<file path="src/rtl/usb4_cfg_pkg.sv">
// Shared definitions for the logical layer's configuration-space access bus.
// Holds the bus widths, the arbiter state encoding and the latched request payload.
package usb4_cfg_pkg;

    localparam int unsigned CFG_ADDR_W = 8;
    localparam int unsigned CFG_DATA_W = 32;
    // Read-latency counter width; covers RD_LAT-1 for RD_LAT up to 7.
    localparam int unsigned CFG_CNT_W  = 3;

    typedef enum logic [1:0] {
        IDLE  = 2'd0,
        ISSUE = 2'd1,
        WAIT  = 2'd2,
        ACK   = 2'd3
    } cfg_arb_state_e;

    typedef struct packed {
        logic                  wr;
        logic [CFG_ADDR_W-1:0] addr;
        logic [CFG_DATA_W-1:0] wdata;
    } cfg_req_t;

endpackage

</file>
<file path="src/rtl/cfg_rr_pick.sv">
// Combinational 2-way round-robin picker.
// Ports:
//   req[1:0]    pending requests
//   last_grant  index of the most recent winner
//   valid       at least one request pending
//   grant_idx   index of the winner (meaningful only when valid)
module cfg_rr_pick (
    input  logic [1:0] req,
    input  logic       last_grant,
    output logic       valid,
    output logic       grant_idx
);

    // On a tie the requester that did not win last time goes first.
    always_comb begin
        valid     = |req;
        grant_idx = (req == 2'b11) ? ~last_grant : req[1];
    end

endmodule

</file>
<file path="src/rtl/config_space_arbiter.sv">
// Two-port arbiter/sequencer for the single config-space access bus.
// Requester 0 is the sideband register engine, requester 1 the lane-training FSM.
// One access at a time: grant, one-cycle strobe, fixed read latency, one-cycle ack.
// Ports:
//   local_clk, rst                     clock, asynchronous active-high reset
//   req_i/req_wr_i/req_addr_i/req_wdata_i  per-requester request (level) and payload
//   ack_o                              one-cycle completion pulse per requester
//   rdata_o                            read data, valid with ack_o for a read
//   busy_o                             transaction in flight
//   c_read/c_write/c_address/c_data_in config-space strobes, address and write data
//   c_data_out                         config-space read data, RD_LAT cycles after c_read
// ADDR_W/DATA_W must not exceed the package widths; RD_LAT legal range is 1..7.
module config_space_arbiter
    import usb4_cfg_pkg::*;
#(
    parameter int unsigned ADDR_W = CFG_ADDR_W,
    parameter int unsigned DATA_W = CFG_DATA_W,
    parameter int unsigned RD_LAT = 1
) (
    input  logic                   local_clk,
    input  logic                   rst,
    input  logic [1:0]             req_i,
    input  logic [1:0]             req_wr_i,
    input  logic [1:0][ADDR_W-1:0] req_addr_i,
    input  logic [1:0][DATA_W-1:0] req_wdata_i,
    output logic [1:0]             ack_o,
    output logic [DATA_W-1:0]      rdata_o,
    output logic                   busy_o,
    output logic                   c_read,
    output logic                   c_write,
    output logic [ADDR_W-1:0]      c_address,
    output logic [DATA_W-1:0]      c_data_in,
    input  logic [DATA_W-1:0]      c_data_out
);

    cfg_arb_state_e        state_q, state_d;
    logic                  grant_q, grant_d;
    logic                  last_grant_q, last_grant_d;
    cfg_req_t              lat_q, lat_d;
    logic [CFG_CNT_W-1:0]  cnt_q, cnt_d;
    logic [1:0]            ack_d;
    logic [DATA_W-1:0]     rdata_d;
    logic                  c_read_d, c_write_d;
    logic                  pick_valid;
    logic                  pick_idx;

    // Winner selection among pending requests.
    cfg_rr_pick u_pick (
        .req        (req_i),
        .last_grant (last_grant_q),
        .valid      (pick_valid),
        .grant_idx  (pick_idx)
    );

    // Address and write data come straight from the request latch, so they
    // change only at a grant and otherwise hold their last values.
    assign c_address = ADDR_W'(lat_q.addr);
    assign c_data_in = DATA_W'(lat_q.wdata);

    // Next-state and next-output logic. Strobes and ack are computed one state
    // early so that they are registered and line up with ISSUE/ACK.
    always_comb begin
        state_d      = state_q;
        grant_d      = grant_q;
        last_grant_d = last_grant_q;
        lat_d        = lat_q;
        cnt_d        = cnt_q;
        ack_d        = 2'b00;
        rdata_d      = rdata_o;
        c_read_d     = 1'b0;
        c_write_d    = 1'b0;

        unique case (state_q)
            IDLE: begin
                if (pick_valid) begin
                    state_d      = ISSUE;
                    grant_d      = pick_idx;
                    last_grant_d = pick_idx;
                    lat_d.wr     = req_wr_i[pick_idx];
                    lat_d.addr   = CFG_ADDR_W'(req_addr_i[pick_idx]);
                    lat_d.wdata  = CFG_DATA_W'(req_wdata_i[pick_idx]);
                    c_write_d    = req_wr_i[pick_idx];
                    c_read_d     = ~req_wr_i[pick_idx];
                end
            end
            ISSUE: begin
                if (lat_q.wr) begin
                    state_d = ACK;
                    ack_d   = 2'b01 << grant_q;
                end else begin
                    state_d = WAIT;
                    cnt_d   = CFG_CNT_W'(RD_LAT - 1);
                end
            end
            WAIT: begin
                if (cnt_q == '0) begin
                    state_d = ACK;
                    rdata_d = c_data_out;
                    ack_d   = 2'b01 << grant_q;
                end else begin
                    cnt_d = cnt_q - 1'b1;
                end
            end
            ACK: begin
                state_d = IDLE;
            end
            default: begin
                state_d = IDLE;
            end
        endcase
    end

    // State and output registers; reset aborts any transaction in flight.
    always_ff @(posedge local_clk or posedge rst) begin
        if (rst) begin
            state_q      <= IDLE;
            grant_q      <= 1'b0;
            last_grant_q <= 1'b1;
            lat_q        <= '0;
            cnt_q        <= '0;
            ack_o        <= 2'b00;
            rdata_o      <= '0;
            busy_o       <= 1'b0;
            c_read       <= 1'b0;
            c_write      <= 1'b0;
        end else begin
            state_q      <= state_d;
            grant_q      <= grant_d;
            last_grant_q <= last_grant_d;
            lat_q        <= lat_d;
            cnt_q        <= cnt_d;
            ack_o        <= ack_d;
            rdata_o      <= rdata_d;
            busy_o       <= (state_d != IDLE);
            c_read       <= c_read_d;
            c_write      <= c_write_d;
        end
    end

endmodule

</file>
<file path="config.mk">
export PLATFORM = asap7
export DESIGN_NAME = config_space_arbiter
export DESIGN_NICKNAME = d
export VERILOG_FILES = /design/src/rtl/usb4_cfg_pkg.sv /design/src/rtl/cfg_rr_pick.sv /design/src/rtl/config_space_arbiter.sv
export SDC_FILE = /design/constraint.sdc
export NUM_CORES = 1
export LEC_CHECK = 0
export ABC_AREA = 0
export BUFFER_PORTS_ARGS = -buffer_cell BUFx2_ASAP7_75t_R
export CAP_MARGIN = 20
export CORE_MARGIN = 1
export CORE_UTILIZATION = 34
export CORNER = TC
export DETAILED_ROUTE_END_ITERATION = 7
export HOLD_SLACK_MARGIN = 5.0
export SLEW_MARGIN = 20
export SYNTH_ARGS = -nofsm -noshare
export SYNTH_HDL_FRONTEND = slang
export SYNTH_SLANG_ARGS = --single-unit
</file>
<file path="constraint.sdc">
# times in ps, capacitances in fF
create_clock -name local_clk -period 370 [get_ports local_clk]
set_input_delay 18.5 -clock local_clk [delete_from_list [all_inputs] [get_ports local_clk]]
set_output_delay 18.5 -clock local_clk [all_outputs]
set_load 2 [all_outputs]
</file>
<file path="asap7_excerpts/config.mk">
# From asap7/config.mk (excerpt)
# The design's config.mk overrides what is set with ?=.
export DONT_USE_CELLS          = *x1p*_ASAP7* *xp*_ASAP7*
export DONT_USE_CELLS          += SDF* ICG*
export IO_PLACER_H             ?= M4
export IO_PLACER_V             ?= M5
export MIN_ROUTING_LAYER       ?= M2
export MIN_CLK_ROUTING_LAYER   ?= M4
export MAX_ROUTING_LAYER       ?= M7
</file>
<file path="asap7_excerpts/tech.lef">
# From asap7/lef/asap7_tech_1x_201209.lef (excerpt)
LAYER M1
  TYPE ROUTING ;
  DIRECTION VERTICAL ;
  PITCH 0.036 ;
  WIDTH 0.018 ;
END M1
LAYER M2
  TYPE ROUTING ;
  DIRECTION HORIZONTAL ;
  WIDTH 0.018 ;
  PITCH 0.045 0.036 ;
END M2
LAYER M3
  TYPE ROUTING ;
  DIRECTION VERTICAL ;
  PITCH 0.036 ;
  WIDTH 0.018 ;
END M3
LAYER M4
  TYPE ROUTING ;
  DIRECTION HORIZONTAL ;
  PITCH 0.048 ;
  WIDTH 0.024 ;
END M4
LAYER M5
  TYPE ROUTING ;
  DIRECTION VERTICAL ;
  PITCH 0.048 ;
  WIDTH 0.024 ;
END M5
LAYER M6
  TYPE ROUTING ;
  DIRECTION HORIZONTAL ;
  PITCH 0.064 ;
  WIDTH 0.032 ;
END M6
LAYER M7
  TYPE ROUTING ;
  DIRECTION VERTICAL ;
  PITCH 0.064 ;
  WIDTH 0.032 ;
  TYPE ROUTING ;
  DIRECTION VERTICAL ;
END M7
# From asap7/lef/asap7sc7p5t_28_R_1x_220121a.lef (excerpt)
SITE asap7sc7p5t
  CLASS CORE ;
  SIZE 0.054 BY 0.270 ;
END asap7sc7p5t
</file>
<file path="asap7_excerpts/setRC.tcl">
# From asap7/setRC.tcl (excerpt)
# kohm/um and fF/um, for estimates until the routed wires are extracted.
set_layer_rc -layer M2 -resistance 4.62311E-02 -capacitance 1.84542E-01
set_layer_rc -layer M3 -resistance 3.63251E-02 -capacitance 1.53955E-01
set_layer_rc -layer M4 -resistance 2.03083E-02 -capacitance 1.89434E-01
set_layer_rc -layer M5 -resistance 1.93005E-02 -capacitance 1.71593E-01
set_layer_rc -layer M6 -resistance 1.18619E-02 -capacitance 1.76146E-01
set_layer_rc -layer M7 -resistance 1.25311E-02 -capacitance 1.47030E-01
set_wire_rc -signal -resistance 3.23151E-02 -capacitance 1.73323E-01
set_wire_rc -clock -resistance 5.13971E-02 -capacitance 1.44549E-01
</file>
<file path="asap7_excerpts/cells.lib">
/* Parts of the Liberty data used for synthesis and timing (excerpt, values as in the source).
   Cells: for some kinds of gate, the type with the most total area after synthesis of run 1. Some
   cells of the worst setup path after synthesis of run 1 are included. Some of that path's arcs
   have their delay table, in full. The other tables are samples, cut to their first index points.
   Units and nominal conditions, the same in each file, are given once. Everything else is left out.
   */
/* asap7/lib/NLDM/asap7sc7p5t_INVBUF_RVT_TT_nldm_220122.lib.gz */
library (asap7sc7p5t_INVBUF_RVT_TT_nldm_211120) {
  delay_model : table_lookup;
  capacitive_load_unit (1,ff);
  leakage_power_unit : "1pW";
  time_unit : "1ps";
  voltage_unit : "1V";
  input_threshold_pct_fall : 50;
  input_threshold_pct_rise : 50;
  nom_temperature : 25;
  nom_voltage : 0.7;
  output_threshold_pct_fall : 50;
  output_threshold_pct_rise : 50;
  slew_lower_threshold_pct_fall : 10;
  slew_lower_threshold_pct_rise : 10;
  slew_upper_threshold_pct_fall : 90;
  slew_upper_threshold_pct_rise : 90;
  operating_conditions (PVT_0P7V_25C) {
    process : 1;
    temperature : 25;
    voltage : 0.7;
  }
  cell (BUFx2_ASAP7_75t_R) {
    area : 0.0729;
    leakage_power () {
      value : 136.426;
    }
    pin (Y) {
      direction : output;
      function : "A";
    }
    pin (A) {
      direction : input;
      capacitance : 0.534279;
    }
  }
}
/* asap7/lib/NLDM/asap7sc7p5t_OA_RVT_TT_nldm_211120.lib.gz */
library (asap7sc7p5t_OA_RVT_TT_nldm_211120) {
  power_lut_template (power_template_7x7_x1) {
    variable_1 : input_transition_time;
    variable_2 : total_output_net_capacitance;
  }
  cell (OA22x2_ASAP7_75t_R) {
    area : 0.1458;
    leakage_power () {
      value : 190.833;
    }
    pin (Y) {
      direction : output;
      function : "(A1 * B1) + (A1 * B2) + (A2 * B1) + (A2 * B2)";
      internal_power () {
        related_pin : "B2";
        when : "(!A1 * A2 * !B1)";
        rise_power (power_template_7x7_x1) {
          index_1 ("5, 10");
          index_2 ("1.44, 2.88");
          values ( \
            "0.167214, 0.175351", \
            "0.16386, 0.17169" \
          );
        }
      }
    }
    pin (A1) {
      direction : input;
      capacitance : 0.547235;
    }
    pin (A2) {
      direction : input;
      capacitance : 0.585863;
    }
    pin (B1) {
      direction : input;
      capacitance : 0.500152;
    }
    pin (B2) {
      direction : input;
      capacitance : 0.554659;
    }
  }
}
/* asap7/lib/NLDM/asap7sc7p5t_SEQ_RVT_TT_nldm_220123.lib */
library (asap7sc7p5t_SEQ_RVT_TT_nldm_220123) {
  lu_table_template (delay_template_7x7) {
    variable_1 : input_net_transition;
    variable_2 : total_output_net_capacitance;
  }
  power_lut_template (passive_power_template_7x1) {
    variable_1 : input_transition_time;
  }
  cell (DFFASRHQNx1_ASAP7_75t_R) {
    area : 0.37908;
    leakage_power () {
      value : 288.555;
    }
    pin (QN) {
      direction : output;
      function : "IQN";
      timing () {
        related_pin : "CLK";
        timing_sense : non_unate;
        timing_type : rising_edge;
        cell_rise (delay_template_7x7) {
          index_1 ("5, 10, 20, 40, 80, 160, 320");
          index_2 ("0.72, 1.44, 2.88, 5.76, 11.52, 23.04, 46.08");
          values ( \
            "51.286, 56.4726, 65.0016, 79.1087, 103.387, 149.391, 240.437", \
            "53.0107, 58.1956, 66.7304, 80.8384, 105.117, 151.12, 242.151", \
            "56.3661, 61.5683, 70.0939, 84.197, 108.496, 154.343, 245.679", \
            "61.9452, 67.1315, 75.668, 89.7751, 114.05, 160.054, 251.087", \
            "69.8395, 75.034, 83.5705, 97.6775, 121.97, 167.944, 259.157", \
            "80.5917, 85.7686, 94.3048, 108.414, 132.658, 178.637, 269.669", \
            "94.6007, 99.7828, 108.309, 122.414, 146.703, 192.672, 283.54" \
          );
        }
      }
    }
    pin (CLK) {
      direction : input;
      capacitance : 0.462899;
      internal_power () {
        when : "(!D * !RESETN * !SETN * !QN)";
        rise_power (passive_power_template_7x1) {
          index_1 ("5, 10, 20");
          values ( \
            "0.267014, 0.264108, 0.259228" \
          );
        }
      }
    }
    pin (D) {
      direction : input;
      capacitance : 0.561679;
    }
    pin (RESETN) {
      direction : input;
      capacitance : 0.73979;
    }
    pin (SETN) {
      direction : input;
      capacitance : 1.07945;
    }
    ff (IQN,IQNN) {
      clear : "!SETN";
      clocked_on : "CLK";
      next_state : "!D";
      preset : "!RESETN";
    }
  }
}
/* asap7/lib/NLDM/asap7sc7p5t_SIMPLE_RVT_TT_nldm_211120.lib.gz */
library (asap7sc7p5t_SIMPLE_RVT_TT_nldm_211120) {
  lu_table_template (delay_template_7x7_x1) {
    variable_1 : input_net_transition;
    variable_2 : total_output_net_capacitance;
  }
  cell (NAND2x1_ASAP7_75t_R) {
    area : 0.08748;
    pin (Y) {
      direction : output;
      function : "(!A) + (!B)";
      timing () {
        related_pin : "B";
        timing_sense : negative_unate;
        timing_type : combinational;
        cell_rise (delay_template_7x7_x1) {
          index_1 ("5, 10, 20, 40, 80, 160, 320");
          index_2 ("0.72, 1.44, 2.88, 5.76, 11.52, 23.04, 46.08");
          values ( \
            "8.419, 11.4826, 17.3441, 28.825, 51.5979, 97.0323, 187.847", \
            "10.162, 13.1686, 19.0423, 30.5922, 53.3917, 98.8044, 189.635", \
            "13.3084, 16.7799, 22.6515, 34.1504, 57.0868, 102.469, 193.251", \
            "17.7759, 22.5123, 29.8862, 41.8162, 64.6018, 110.272, 200.694", \
            "24.1527, 30.6965, 40.686, 55.8825, 79.3889, 124.63, 215.237", \
            "33.4962, 42.2914, 56.0224, 77.1194, 108.249, 155.287, 246.146", \
            "47.5216, 58.9688, 78.0247, 106.629, 149.89, 212.137, 307.112" \
          );
        }
      }
    }
    pin (A) {
      direction : input;
      capacitance : 0.990183;
    }
    pin (B) {
      direction : input;
      capacitance : 0.990331;
    }
  }
  cell (OR4x1_ASAP7_75t_R) {
    area : 0.10206;
    pin (Y) {
      direction : output;
      function : "(A) + (B) + (C) + (D)";
      timing () {
        related_pin : "D";
        timing_sense : positive_unate;
        timing_type : combinational;
        cell_fall (delay_template_7x7_x1) {
          index_1 ("5, 10, 20, 40, 80, 160, 320");
          index_2 ("0.72, 1.44, 2.88, 5.76, 11.52, 23.04, 46.08");
          values ( \
            "36.674, 40.7448, 47.3437, 58.3922, 78.1093, 115.792, 190.54", \
            "37.6846, 41.7428, 48.3407, 59.393, 79.099, 116.809, 191.546", \
            "39.549, 43.6281, 50.2253, 61.2706, 80.98, 118.685, 193.412", \
            "42.9612, 47.0284, 53.5922, 64.6341, 84.3385, 122.039, 196.768", \
            "47.8582, 52.0525, 58.8766, 70.0989, 89.9795, 127.712, 202.461", \
            "54.7942, 59.236, 66.3184, 77.8726, 98.0583, 136.125, 210.858", \
            "65.7483, 70.5089, 78.165, 90.1969, 110.737, 148.931, 224.166" \
          );
        }
      }
    }
    pin (A) {
      direction : input;
      capacitance : 0.596175;
    }
    pin (B) {
      direction : input;
      capacitance : 0.551855;
    }
    pin (C) {
      direction : input;
      capacitance : 0.547777;
    }
    pin (D) {
      direction : input;
      capacitance : 0.567232;
    }
  }
}
</file>
* Cells and area after synthesis of run 1, for the excerpt's cell types *
cells by type
  library cell                   count  total area (um^2)
  DFFASRHQNx1                    85     32.222
  OA22x2                         40     5.832
  BUFx2                          56     4.082
  NAND2x1                        35     3.062
  OR4x1                          1      0.102
  types not in the excerpt (20)  236    18.065
  all cells                      453    63.365

* Cell delays on the worst setup path before layout of run 1 *
Ideal clock, no wire load.

start of the path
  kind = reg-to-reg
  launch clock arrival = 0.0 ps

arc by arc
  library cell  pins       transitions   slew at the input (ps)  fanout  load (fF)  cell delay (ps)
  DFFASRHQNx1   CLK -> QN  rise -> rise  0.0                     1       1.00       51.6
  BUFx4f        A -> Y     rise -> rise  21.9                    9       6.25       25.8
  NAND2x1       A -> Y     rise -> fall  17.9                    2       1.12       11.6
  OR4x1         D -> Y     fall -> fall  17.9                    2       1.74       44.6
  BUFx6f        A -> Y     fall -> fall  21.2                    10      8.44       25.6
  BUFx6f        A -> Y     fall -> fall  14.4                    10      9.90       24.2
  NAND2x1       B -> Y     fall -> rise  16.0                    1       0.57       11.4
  OA21x2        B -> Y     rise -> rise  16.9                    1       0.56       22.3

end of the path
  arrival time = 217.0 ps
  required time = 351.2 ps
  setup slack = 134.1 ps

==> qor.yml, run 1 <==
timing:
  skew_ps: 4.21
  hold_slack_ps: -3.10
  slew_viol_final: 0
  min_period_over_period: 0.908
  fin_ws_ps: 33.9
  fin_crit_ps: 336
  setup_tns_ps: 0
  hold_viol: 1
  setup-violations-final: 0
  worstMarginPinSlew_ps: 194
  slew_headroom: 0.393
  rsz0062_at_grt: "false"
  max_freq_mhz: 2980
clock_network:
  cts_tree: "built"
  htreeDepth: 3
  clk_pin_slew_ps: 24
  cts.sinks: 85
  cts_buffer_depth: 2
  clock_latency_ps: 64
  cts_made_buffers: 9
  cts-root-buf: "BUFx4"
outcome:
  failed_checks: "hold timing"
  status: "finished, violations left"
floorplan:
  initial_core_util: 0.345
  dieArea_um2: 245
  die_y_um: 15.7
  rows: 50
  coreArea_um2: 184
  io_pins: 195
  die_w_um: 15.7
critical_path:
  start_kind: "flip-flop"
  path_class: "flip-flop to flip-flop"
  reg2reg_to: "c_data_in[21]$_DFFE_PP0P_"
  worstPathRequired_ps: 419
  cp.arrival_ps: 385
  r2r_slack_ps: 34
  cp-end-kind: "flip-flop"
  timing.rr.start: "state_q[0]$_DFF_PP0_"
  cp_max_fo: 42
  worst-r2r-cell-count: 5
routing:
  ant_nets: 0
  wl_per_cell_um: 1.63
  finalWirelength_um: 1570
  drt_pass1_iterations: 3
  viasPerCell: 5.61
  num_vias: 5413
  drc_errors: 0
  drt-initial-drc-count: 127
logic_synthesis:
  ys_ff_latch: 85
  synthDistinctLibCells: 25
  syn_inst: 453
  ys_seq_area_frac: 0.509
  syn_avg_cell_area_um2: 0.140
  yosys_warnings: 1
  synth_area_um2: 63.4
grt:
  use_m2: 0.148
  grt_start_max_net_pins: 66
  grt.total_usage: 0.0777
  grt_pass1_wl_um: 2460
  grt_use_m4: 0.0216
  grt_pass1_vias: 5535
  grt_overflow: 0
  grt.busiest_layer: "M3"
  gr-usage-m3: 0.165
power_and_ir_drop:
  p_per_area_nw_per_um2: 17200
  power.leakage_nw: 65.4
  finalPower_mw: 1.63
  vdd_drop_max_uv: 3790
finish:
  layout_common_cells: "375 x BUFx2, 85 x DFFASRHQNx1, 85 x TIEHIx1"
  final_area_um2: 94.4
  final_core_util: 0.514
  drive_above_1_share: 0.599
  instances_no_fill: 965
  final_nets: 979
  layout_commonest_cell: "BUFx2"
  syn_to_final_growth_pct: 48.9
  fillers: 961
  insertedDiodeCount: 0
run:
  max-cap-violations: 0
placed_design:
  dp_slack_ps: 35.1
  post-place-cells: 770
  globalplace.congestion: 0.559
  dpl-instance-area_um2: 79.6
  io_buffers: 194
  place_hpwl_um: 1070
worst_hold_path:
  hp-class: "input pin to async pin"
-- power breakdown --
part           switching, mW  internal, mW
logic                  0.412         0.507
clock network         0.0926        0.0703
registers             0.0708         0.473
-- logic make-up (layout without fill, tap and decap cells) --
logic type,count (synthesis),after routing,synth area share
buffers and inverters,150,478,0.139
AO/OA/AOI/OAI,127,127,0.225
AND/OR/NAND/NOR,89,89,0.124
flip-flops,85,85,0.509
other,1,85,0.000690
XOR/XNOR,1,1,0.00253
-- layout make-up --
cell class | count | area [µm²] | area share
sequential | 85 | 32.2 | 0.341
timing repair buffer | 378 | 27.8 | 0.295
multi-input combinational | 217 | 22.3 | 0.236
inverter | 85 | 3.78 | 0.0400
tie | 85 | 3.72 | 0.0394
tap | 100 | 2.92 | 0.0309
clock buffer | 12 | 1.37 | 0.0145
clock inverter | 3 | 0.233 | 0.00247
-- routing by layer --
metal  vias to the layer above  wire length, µm  part of all wire
M7                           -                0                 0
M6                           0                0                 0
M5                           0              141             0.090
M4                         140              118             0.075
M3                         306              780              0.50
M2                        2847              532              0.34
M1                        2120                -                 -
-- critical path, cell delays in order, from the launching register on --
cell and delay, ps:
DFFASRHQNx1 90, AND2x4 34, OAI21x1 44, INVx3 74
OA22x2 43, BUFx2 18
-- cell usage after synthesis --
cell type	n	area [µm²]
BUFx2	56	4.08
AND2x2	43	3.76
INVx2	1	0.0583
BUFx3	5	0.437
OR3x1	2	0.175
TIEHIx1	1	0.0437
OA22x2	40	5.83
XOR2x2	1	0.160
OR4x1	1	0.102
AOI211x1	1	0.175
NAND2x1	35	3.06
AO21x1	43	3.76
OR2x2	2	0.175
BUFx6f	3	0.437
BUFx4f	1	0.117
AOI21x1	2	0.233
AO32x1	2	0.233
NOR2x1	3	0.262
OAI21x1	3	0.350
OA211x2	1	0.117
AND2x4	1	0.146
DFFASRHQNx1	85	32.2
OA21x2	35	3.57
INVx1	84	3.67
AND3x1	2	0.175
-- what timing repair did --
action | 4_1_cts | 5_1_grt
endpoints found under the hold margin | 128 | 14
gates resized for setup | 0 | 1
endpoints found under the setup margin | 0 | 12
setup buffers | 0 | 0
hold buffers | 159 | 21
-- sequential cells by signal, summed over array words and instances (netlist names) --
signal and flops:
c_data_in 32, rdata_o 32, c_address 8, cnt_q 3
ack_o 2, state_q 2, busy_o 1, c_read 1
c_write 1, grant_q 1, last_grant_q 1, lat_q 1
-- worst max-delay path by stage --
stage                                endpoint  slack [ps]  cells past startpoint            startpoint
floorplan            last_grant_q$_DFFE_PP1P_          27                      1                   rst
global placement    c_data_in[28]$_DFFE_PP0P_          39                      4  state_q[0]$_DFF_PP0_
detailed placement  c_data_in[28]$_DFFE_PP0P_          35                      4  state_q[0]$_DFF_PP0_
CTS                  c_address[4]$_DFFE_PP0P_          16                      5  state_q[0]$_DFF_PP0_
global route        c_data_in[18]$_DFFE_PP0P_          23                      5  state_q[0]$_DFF_PP0_
finish              c_data_in[21]$_DFFE_PP0P_          34                      5  state_q[0]$_DFF_PP0_
Note: power is estimated with default switching activity, not from simulation.
==> inputs of run 2 (changes only) <==
--- a/config.mk
+++ b/config.mk
@@ -15,2 +15,3 @@
 export HOLD_SLACK_MARGIN = 5.0
+export RECOVER_POWER = 100
 export SLEW_MARGIN = 20
==> constraint.sdc (replaced) <==
# times in ps, capacitances in fF
create_clock -name local_clk -period 370 [get_ports local_clk]
set_input_delay 55.5 -clock local_clk [delete_from_list [all_inputs] [get_ports local_clk]]
set_output_delay 55.5 -clock local_clk [all_outputs]
set_load 2 [all_outputs]
==> run 2 against run 1 <==
  * Flip-flop and latch count stayed put
  * Register-to-register slack improved by 18 ps
  * Global-route usage down 0.79 points
  * Die area did not move
  * Clock power rose by 3%
  * Highest routed layer unchanged
  * Count of clock-buffer cells in the layout up 2
  * The flow finishes with violations (slew limit)
  * Routed wire length is 11% lower
  * Clock skew increased by 0.17 ps
  * Non-clock buffer count down 162
==> qor.yml, run 2 (same netlist as run 1, synthesis figures left out) <==
timing:
  fin_ws_ps: 51.7  # +17.7 ps
  setup-violations-final: 0  # unchanged
  max_freq_mhz: 3140  # +5.6%
  slew_headroom: -0.145  # -0.537
  skew_ps: 4.38  # +0.170 ps
  setup_tns_ps: 0  # unchanged
  hold_slack_ps: 10.9  # +14.0 ps
  fin_crit_ps: 318  # -17.7 ps
  min_period_over_period: 0.860  # -0.0479
  hold_viol: 0  # -1
  slew_viol_final: 44  # +44
  rsz0062_at_grt: "false"
  worstMarginPinSlew_ps: 366  # +172 ps
routing:
  drt-initial-drc-count: 71  # -44%
  finalWirelength_um: 1400  # -11%
  wl_m3_um: 683  # -12%
  wl_m2_um: 482  # -9.4%
  drt_pass1_iterations: 3  # unchanged
  top_layer: "M5"
  drc_errors: 0  # unchanged
  num_vias: 4623  # -15%
  viasPerCell: 5.75  # +2.5%
  wl_per_cell_um: 1.74  # +6.9%
  ant_nets: 0  # unchanged
  wl_m4_um: 102  # -14%
critical_path:
  start_kind: "flip-flop"
  cp_max_fo: 44  # +4.8%
  r2r_slack_ps: 52  # +18 ps
  path_class: "flip-flop to flip-flop"
  cp.arrival_ps: 362  # -23 ps
  worstPathRequired_ps: 413  # -5 ps
  worst-r2r-cell-count: 5  # unchanged
  reg2reg_to: "lat_q[40]$_DFFE_PP0P_"
  cp-end-kind: "flip-flop"
  timing.rr.start: "state_q[1]$_DFF_PP0_"
placed_design:
  place_hpwl_um: 1070  # -0.12%
  globalplace.congestion: 0.551  # -1.3%
  io_buffers: 194  # unchanged
  dp_slack_ps: 88.0  # +52.9 ps
run:
  max-cap-violations: 0  # unchanged
worst_hold_path:
  hp-class: "input pin to flip-flop"
  holdPathEnd: "rdata_o[12]$_DFFE_PP0P_"
  hp-start: "c_data_out[12]"
  hold_path_depth: 2
grt:
  grt_pass1_vias: 4757  # -14%
  grt_pass1_wl_um: 2230  # -9.4%
  grt_overflow: 0  # unchanged
  grt.total_usage: 0.0699  # -0.00788
  grt_start_max_net_pins: 45  # -32%
finish:
  final_nets: 817  # -17%
  insertedDiodeCount: 0  # unchanged
  drive_above_1_share: 0.506  # -0.0932
  fillers: 965  # +0.42%
  syn_to_final_growth_pct: 30.0
  layout_commonest_cell: "BUFx2"
  layout_common_cells: "218 x BUFx2, 85 x DFFASRHQNx1, 85 x TIEHIx1"
floorplan:
  io_pins: 195  # unchanged
  die_y_um: 15.7  # unchanged
  initial_core_util: 0.345  # unchanged
  die_w_um: 15.7  # unchanged
  rows: 50  # unchanged
  dieArea_um2: 245  # unchanged
  coreArea_um2: 184  # unchanged
power_and_ir_drop:
  vdd_drop_max_uv: 3650  # -3.6%
  finalPower_mw: 1.46  # -10%
  power.leakage_nw: 53.6  # -18%
  p_per_area_nw_per_um2: 17700  # +3.0%
clock_network:
  cts_resized: 0  # unchanged
  cts_buffer_depth: 2  # unchanged
  clock_latency_ps: 64  # about the same
  cts_tree: "built"
  htreeDepth: 3  # unchanged
  cts.sinks: 85  # unchanged
  clk_pin_slew_ps: 26  # +2 ps
  cts_made_buffers: 9  # unchanged
  cts_setup_buffers: 0  # unchanged
  cts-root-buf: "BUFx4"
outcome:
  failed_checks: "slew limit"
  status: "finished, violations left"
-- run 2: final cells by class --
| class | instances | area (µm²) | share of cell area |
|---|---|---|---|
| Tie cell | 85 | 3.72 | 0.0451 |
| Timing Repair Buffer | 216 | 15.8 | 0.192 |
| Inverter | 85 | 3.73 | 0.0453 |
| Clock inverter | 2 | 0.175 | 0.00212 |
| Sequential cell | 85 | 32.2 | 0.391 |
| Tap cell | 100 | 2.92 | 0.0354 |
| Multi-Input combinational cell | 217 | 22.2 | 0.270 |
| Clock buffer | 14 | 1.55 | 0.0188 |
-- run 2: where the power goes --
group          switching, mW  internal, mW
Combinational          0.364         0.383
Clock                 0.0914        0.0770
Sequential            0.0720         0.473
Total                  0.527         0.933
-- run 2: worst max path at each step --
| stage | start | end | slack, ps | depth (start not counted) |
|---|---|---|---|---|
| 2_1_floorplan | state_q[0]$_DFF_PP0_ | rdata_o[10]$_DFFE_PP0P_ | 134 | 7 |
| 3_3_place_gp | state_q[0]$_DFF_PP0_ | rdata_o[3]$_DFFE_PP0P_ | 92 | 5 |
| 4_1_cts | state_q[0]$_DFF_PP0_ | rdata_o[3]$_DFFE_PP0P_ | 84 | 5 |
| 5_1_grt | state_q[1]$_DFF_PP0_ | lat_q[40]$_DFFE_PP0P_ | 40 | 5 |
| 3_5_place_dp | state_q[0]$_DFF_PP0_ | rdata_o[3]$_DFFE_PP0P_ | 88 | 5 |
| 6_report | state_q[1]$_DFF_PP0_ | lat_q[40]$_DFFE_PP0P_ | 52 | 5 |
-- run 2: worst max-delay path: stages, from the launching register on --
cell         delay (ps)
DFFASRHQNx1          90
AND2x2               42
OAI21x1              13
BUFx2                85
AOI211x1             43
AOI21x1              20
-- run 2: what timing repair did --
| action | CTS | global route |
|---|---|---|
| hold endpoints to repair | 0 | 16 |
| hold buffers | 0 | 16 |
| setup endpoints to repair | 0 | 0 |
-- run 2: per-layer routing --
metal	GRT usage	vias to the layer above
M7	0	-
M6	0	0
M5	0.0415	0
M4	0.0224	145
M3	0.141	280
M2	0.138	2401
M1	-	1797
-- run 2: through the flow --
stage / cell area (µm²) / util / cells
global placement: 79.6 / 0.433 / 772
global route: 82.4 / 0.448 / 804
CTS: 81.4 / 0.443 / 788
finish: 82.4 / 0.448 / 804
floorplan: 67.1 / - / 537
detailed placement: 79.6 / 0.433 / 772
==> inputs of run 3 (changes only) <==
- clock period: 370 -> 320 ps (I/O delays scaled with it)
==> run 3 against run 2 <==
  * The flow now finishes without violations
  * Die area unchanged
  * Count of clock-buffer cells in the layout down 2
  * Worst setup slack worse by 30 ps
  * Non-clock buffer count up 19
  * Critical path type unchanged
  * Utilization up 0.94 points
==> qor.yml, run 3 (same netlist as run 1, synthesis figures left out) <==
clock_network:
  cts_made_buffers: 9  # unchanged
  cts-root-buf: "BUFx4"
  htreeDepth: 3  # unchanged
  clk_pin_slew_ps: 26  # about the same
  cts.sinks: 85  # unchanged
  cts_buffer_depth: 2  # unchanged
  clock_latency_ps: 64  # about the same
  cts_setup_buffers: 0  # unchanged
  cts_tree: "built"
critical_path:
  cp_max_fo: 36  # -18%
  worstPathRequired_ps: 365  # -49 ps
  path_class: "flip-flop to flip-flop"
  start_kind: "flip-flop"
  worst-r2r-cell-count: 5  # unchanged
  cp-end-kind: "flip-flop"
  reg2reg_to: "lat_q[40]$_DFFE_PP0P_"
  r2r_slack_ps: 22  # -30 ps
  cp.arrival_ps: 343  # -19 ps
  timing.rr.start: "state_q[0]$_DFF_PP0_"
placed_design:
  dp_slack_ps: 4.69  # -83.4 ps
  io_buffers: 194  # unchanged
  post-place-cells: 773  # +0.13%
  dpl-instance-area_um2: 80.0  # +0.48%
  globalplace.congestion: 0.542  # -1.7%
  place_hpwl_um: 1100  # +2.5%
grt:
  grt_start_max_net_pins: 66  # +47%
  grt_overflow: 0  # unchanged
  grt.total_usage: 0.0739  # +0.00403
  grt_pass1_wl_um: 2330  # +4.6%
  grt_pass1_vias: 4959  # +4.2%
timing:
  hold_slack_ps: 18.1  # +7.12 ps
  max_freq_mhz: 3360  # +6.8%
  slew_viol_final: 0  # -100%
  fin_crit_ps: 298  # -20.3 ps
  slew_headroom: 0.0471  # +0.192
  setup-violations-final: 0  # unchanged
  hold_viol: 0  # unchanged
  rsz0062_at_grt: "false"
  setup_tns_ps: 0  # unchanged
  min_period_over_period: 0.931  # +0.0709
  skew_ps: 3.73  # -0.652 ps
  fin_ws_ps: 22.0  # -29.7 ps
  worstMarginPinSlew_ps: 305  # -61.3 ps
finish:
  final_area_um2: 84.1  # +2.1%
  layout_commonest_cell: "BUFx2"
  syn_to_final_growth_pct: 32.7
  drive_above_1_share: 0.519  # +0.0130
  final_core_util: 0.458  # +0.00937
  layout_common_cells: "231 x BUFx2, 85 x DFFASRHQNx1, 85 x TIEHIx1"
  final_nets: 836  # +2.3%
  instances_no_fill: 823  # +2.4%
  insertedDiodeCount: 0  # unchanged
worst_hold_path:
  hp-start: "req_i[0]"
  holdPathEnd: "last_grant_q$_DFFE_PP1P_"
  hold_path_depth: 3  # +1
  hp-class: "input pin to flip-flop"
outcome:
  status: "finished clean"
floorplan:
  die_w_um: 15.7  # unchanged
  initial_core_util: 0.345  # unchanged
  dieArea_um2: 245  # unchanged
  die_y_um: 15.7  # unchanged
  io_pins: 195  # unchanged
  rows: 50  # unchanged
  coreArea_um2: 184  # unchanged
power_and_ir_drop:
  finalPower_mw: 1.71  # +17%
  vdd_drop_max_uv: 4260  # +17%
  p_per_area_nw_per_um2: 20300  # +15%
  power.leakage_nw: 55.5  # +3.6%
run:
  max-cap-violations: 0  # unchanged
routing:
  drt_pass1_iterations: 3  # unchanged
  drc_errors: 0  # unchanged
  finalWirelength_um: 1490  # +6.4%
  drt-initial-drc-count: 113  # +59%
  ant_nets: 0  # unchanged
  wl_per_cell_um: 1.81  # +4.0%
  viasPerCell: 5.91  # +2.7%
  num_vias: 4861  # +5.1%
[run 3: cell count changes in the layout (fill, tap and decap cells not counted), sizes merged]
cell / delta
INV: +2
BUF: +17
[run 3: worst max path at each step]
stage | from | end | slack (ps) | cells after the start
finish | state_q[0]$_DFF_PP0_ | lat_q[40]$_DFFE_PP0P_ | 22 | 5
global route | state_q[0]$_DFF_PP0_ | lat_q[40]$_DFFE_PP0P_ | 7 | 5
CTS | state_q[0]$_DFF_PP0_ | c_address[3]$_DFFE_PP0P_ | 1 | 4
detailed placement | state_q[0]$_DFF_PP0_ | c_address[1]$_DFFE_PP0P_ | 5 | 4
global placement | state_q[0]$_DFF_PP0_ | c_data_in[30]$_DFFE_PP0P_ | 11 | 4
floorplan | state_q[0]$_DFF_PP0_ | rdata_o[10]$_DFFE_PP0P_ | 84 | 7
[run 3: layer usage]
| layer | part of all wire | track usage | routed length, µm | vias to the layer above |
|---|---|---|---|---|
| M1 | - | - | - | 1835 |
| M2 | 0.33 | 0.143 | 494 | 2565 |
| M3 | 0.48 | 0.151 | 710 | 311 |
| M4 | 0.076 | 0.0180 | 113 | 150 |
| M5 | 0.11 | 0.0514 | 171 | 0 |
| M6 | 0 | 0 | 0 | 0 |
| M7 | 0 | 0 | 0 | - |
[run 3: worst max-delay path: stages, from the launching register on]
cell	delay, ps
DFFASRHQNx1	92
AND2x4	36
OAI21x1	23
BUFx3	67
AOI211x1	35
AOI21x1	20
[run 3: final cells by class]
cell class,count,area [µm²]
fill,971,99.6
tie,85,3.72
timing repair buffer,235,17.4
sequential,85,32.2
multi-input combinational,217,22.3
clock inverter,4,0.350
clock buffer,12,1.47
tap,100,2.92
inverter,85,3.75
[run 3: timing repair]
action,in CTS,in global routing
hold endpoints to repair,47,0
hold buffers,34,0
gates resized for setup,0,1
setup endpoints to repair,0,42
[run 3: power by group]
group	switching, mW	total, mW	internal, mW
Clock	0.114	0.204	0.0908
Sequential	0.0778	0.624	0.547
Combinational	0.432	0.881	0.449
Total	0.623	1.71	1.09
